$ cat src/rtl/instr_queue.sv
// rtl/instr_queue.sv - in-order fetch-to-decode instruction buffer with show-ahead head output.
// Optional same-cycle empty-queue bypass is enabled by defining IQ_BYPASS_EN.
module instr_queue #(
  parameter int DEPTH       = 16,
  parameter int ADDR_W      = 4,
  parameter int FULL_MARGIN = 2
) (
  input  logic              clk,
  input  logic              rst,
  input  logic              flush,
  input  logic [31:0]       instruction,
  input  logic [31:0]       now_pc,
  input  logic              out_ready,
  output logic              out_valid,
  output logic [31:0]       out_instruction,
  output logic [31:0]       out_pc,
  output logic              out_compressed,
  output logic              iq_full,
  output logic [ADDR_W:0]   count,
  output logic              overflow
);

  localparam logic [ADDR_W:0] FULL_CNT = (ADDR_W+1)'(DEPTH);
  localparam logic [ADDR_W:0] MARGIN   = (ADDR_W+1)'(FULL_MARGIN);

  logic [63:0]       mem [DEPTH];
  logic [ADDR_W-1:0] head;
  logic [ADDR_W-1:0] tail;

  logic enq_req;
  logic is_empty;
  logic is_full;
  logic bypass_take;
  logic do_deq;
  logic deq_mem;
  logic do_write;

  assign enq_req  = (instruction != 32'h0) && !flush;
  assign is_empty = (count == '0);
  assign is_full  = (count == FULL_CNT);

`ifdef IQ_BYPASS_EN
  logic bypass_hit;
  assign bypass_hit  = is_empty && enq_req;
  assign bypass_take = bypass_hit && out_ready;

  always_comb begin
    out_valid       = !is_empty || bypass_hit;
    out_instruction = mem[head][31:0];
    out_pc          = mem[head][63:32];
    if (bypass_hit) begin
      out_instruction = instruction;
      out_pc          = now_pc;
    end
  end
`else
  assign bypass_take     = 1'b0;
  assign out_valid       = !is_empty;
  assign out_instruction = mem[head][31:0];
  assign out_pc          = mem[head][63:32];
`endif

  assign out_compressed = (out_instruction[1:0] != 2'b11);
  assign iq_full        = ((FULL_CNT - count) <= MARGIN);

  // A bypassed word is handed straight to the consumer and never touches storage.
  assign do_deq   = out_valid && out_ready && !flush;
  assign deq_mem  = do_deq && !bypass_take;
  assign do_write = enq_req && !bypass_take && (!is_full || deq_mem);

  always_ff @(posedge clk) begin
    if (do_write) begin
      mem[tail] <= {now_pc, instruction};
    end
  end

  always_ff @(posedge clk or posedge rst) begin
    if (rst) begin
      head     <= '0;
      tail     <= '0;
      count    <= '0;
      overflow <= 1'b0;
    end else if (flush) begin
      head  <= '0;
      tail  <= '0;
      count <= '0;
    end else begin
      if (do_write) begin
        tail <= tail + 1'b1;
      end
      if (deq_mem) begin
        head <= head + 1'b1;
      end
      if (do_write && !deq_mem) begin
        count <= count + 1'b1;
      end else if (deq_mem && !do_write) begin
        count <= count - 1'b1;
      end
      if (enq_req && is_full && !deq_mem) begin
        overflow <= 1'b1;
      end
    end
  end

endmodule

$ cat config.mk
export PLATFORM = ihp-sg13g2
export DESIGN_NAME = instr_queue
export DESIGN_NICKNAME = d
export VERILOG_FILES = /design/src/rtl/instr_queue.sv
export SDC_FILE = /design/constraint.sdc
export NUM_CORES = 1
export LEC_CHECK = 0
export ABC_CLOCK_PERIOD_IN_PS = 1400
export BUFFER_PORTS_ARGS = -buffer_cell sg13g2_buf_2
export CORE_MARGIN = 24
export CORE_UTILIZATION = 55
export DETAILED_ROUTE_END_ITERATION = 8
export PLACE_DENSITY = 0.75
export SLEW_MARGIN = 15
export SYNTH_ARGS = -nofsm -noshare
export SYNTH_HDL_FRONTEND = slang
export SYNTH_SLANG_ARGS = --single-unit
$ cat constraint.sdc
create_clock -name clk -period 1.4 [get_ports clk]
set_input_delay 0.14 -clock clk [delete_from_list [all_inputs] [get_ports clk]]
set_output_delay 0.14 -clock clk [all_outputs]
set_load 0.01 [all_outputs]
==> results by group <==
Final layout
  • Multi-input combinational cell area: 0.0319 mm2
  • Inserted Diodes: 0
  • Share of cells above drive strength 1: 16.8%
  • Fillers: 5745
  • Seq. cell area: 0.0509 mm2
  • Fin nets: 4645
  • Area grow syn2layout: 29.8%
  • Final core utilization: 72.0%

Min path
  • Min-delay worst type: in2reg

Synth
  • Mapped Avg Cell Area: 31.6 um2
  • Synthesized area: 0.0898 mm2
  • Commonest register cell after synthesis: dfrbpq_1
  • Post-synth top cells: dfrbpq_1 (1038), mux2_1 (1031), mux4_1 (320), buf_1 (145), buf_16 (91)
  • Yosys reg bits: 1038
  • Synthesis Warnings: 1
  • Unique masters post-synth: 31
  • Cell taking the most area after synthesis: dfrbpq_1
  • Most numerous cell in the Yosys netlist: dfrbpq_1
  • Area contributors post-synth: dfrbpq_1 (57%), mux2_1 (21%), mux4_1 (14%)
  • Synth top area share: 56.6%
  • Post-synthesis cell count: 2845
  • Seq/Total Area, Yosys: 56.6%

Placed design
  • GPL Wtd Cong: 0.470
  • Placed wire-length estimate: 114000 um
  • PortBufs: 140

Setup path
  • R2R Setup Slk: -230 ps
  • Crit end category: output port
  • WP data required: 1260 ps
  • Setup CP Type: reg2out
  • Critical path startpoint category: flop
  • Critical Path AT: 1620 ps
  • Worst-path maximum fanout: 6

STA
  • Final hold vios: 0
  • Worst Tran Pin Value: 423 ps
  • Max-fanout violation count: 1
  • Min Tclk post-route: 1760 ps
  • Slew Limit Fails: 0
  • Period utilization: 126%
  • Skew final: 16.2 ps
  • Final number of setup-violating endpoints: 1088
  • Setup WS post-layout: -361 ps
  • Max frequency: 568 MHz
  • Slew margin rel.: 83.1%
  • Fin Hold WS: 76.9 ps
  • RSZ-0062 raised after global routing: true

Clock network
  • CTS tree: done
  • Clk slew on worst S/H paths: 20 ps
  • Total CTS buffers: 179
  • H-tree depth: 5
  • Skew-Pair Late Insertion Delay: 420 ps
  • CTS Root Cell: buf_16
  • Sink Count: 1038
  • Clock Path Buffers: 4

Detailed routing
  • Vias per inst: 6.05
  • Routed WL: 169000 um
  • DRT iter0 DRCs: 1178
  • Via count: 27700
  • DR DRC count: 0
  • Final antenna-violating net count: 0
  • Drt first pass iters: 4
  • Wire per inst: 37.0 um

GRT
  • Vias in the first global route: 29700
  • Largest net degree at the start of global routing: 17
  • GRT Total Usage: 9.94%
  • Global-route wire length before repair: 236000 um
  • Initial antenna violation count: 0
  • GRT overflow: 0

Die
  • Die width: 452 um
  • Core area: 0.162 mm2
  • Die span in y: 452 um
  • Io pins: 141
  • Starting Density: 55.5%
  • Num tapcells: 0
  • Die footprint: 0.204 mm2
  • # rows: 106

Flow run
  • Max-cap violations: 0

Outcome
  • Status: complete, but fails checks
  • Failing checks: fanout limit, setup timing

Power
  • VDD IR-drop max: 15.3 mV
  • Cell Pwr Density: 728 mW/mm2
  • Leakage: 4060 nW
## through the flow
stage	cell area, um2	worst slack, ps	TNS [ps]	instances	total power, W
3_5_place_dp	100000	-723	-666280	4216	0.0559
4_1_cts	113000	-405	-148210	4498	0.0844
6_report	117000	-361	-148870	4578	0.0850
2_1_floorplan	97300	-37.5	-24410	3868	0.0532
3_3_place_gp	100000	-762	-713690	4214	0.0557
5_1_grt	117000	-498	-278610	4578	0.0870
## cells by family (layout without fill, tap and decap cells)
kind of cell    after synthesis  in the layout  share of synthesized area [%]
simple gates                 76             76                          0.816
xor+xnor                      6              6                         0.0969
compound gates               14             14                          0.153
mux                        1351           1351                           34.4
buf+inv                     359           1069                           7.94
other cells                   1           1024                        0.00808
flops                      1038           1038                           56.6
## state kept, by name, indices dropped and copies added (netlist names)
register / flops
head: 4
tail: 4
mem: 1024
count: 5
overflow: 1
## layout by cell type (no fill, tap or decap), types with 3 or more instances in the layout
master / synthesis / layout
a21oi_1: 6 / 6
and4_1: 3 / 3
buf_1: 145 / 256
buf_16: 91 / 413
buf_2: 38 / 196
buf_4: 32 / 23
buf_8: 47 / 126
dfrbpq_1: 1038 / 1034
dfrbpq_2: 0 / 4
dlygate4sd3_1: 0 / 48
inv_1: 6 / 6
mux2_1: 1031 / 1031
mux4_1: 320 / 320
nand2_1: 9 / 7
nand2b_1: 5 / 5
nand3_1: 14 / 14
nand4_1: 6 / 6
nor2_1: 13 / 13
nor2b_1: 8 / 8
nor4_1: 8 / 7
o21ai_1: 5 / 5
tiehi: 1 / 1024
xor2_1: 4 / 4
## power by group
part,internal (W),switching [W]
registers,0.0451,0.00140
clock network,0.0188,0.00928
logic,0.00688,0.00346
total,0.0708,0.0141
## metal layers
metal   routed length (um)  GRT usage [%]  part of all wire [%]
Metal2               94200           24.5                    56
Metal3               71900           16.0                    42
Metal4                3340         0.0286                   2.0
Metal5                   0              0                     0
## final timing paths
path | end | from | cells after the start
setup / recovery | out_compressed | head[0] | 8
hold / removal | mem[2][8] | instruction[8] | 3
setup reg to reg | mem[10][60] | count[3] | 11
hold reg to reg | overflow | overflow | 2
max in group asynchronous | tail[3] | rst | 3
min in group asynchronous | count[4] | rst | 2
## repair_timing
action / in CTS / in global routing
setup endpoints to repair: 1093 / 1093
gates resized for setup: 253 / 220
pin swaps: 2 / 2
gates cloned: 0 / 0
hold buffers: 48 / 0
endpoints found under the hold margin: 171 / 0
setup buffers: 52 / 94
## worst max-delay path: stages, from the launching register on
cell,delay [ps]
dfrbpq_2,240
buf_16,110
buf_1,90
buf_8,100
mux4_1,240
mux4_1,210
buf_4,100
nand2_2,40
buf_2,80
## layout make-up
| class | instances | area share (%) |
|---|---|---|
| tie cells | 1024 | 6.37 |
| clock buffers | 181 | 7.04 |
| repair buffers | 881 | 15.6 |
| clock inverters | 1 | 0.00622 |
| inverters | 6 | 0.0280 |
| multi-input cells | 1447 | 27.3 |
| flip-flops and latches | 1038 | 43.6 |
Note: power is estimated with default switching activity, not from simulation.
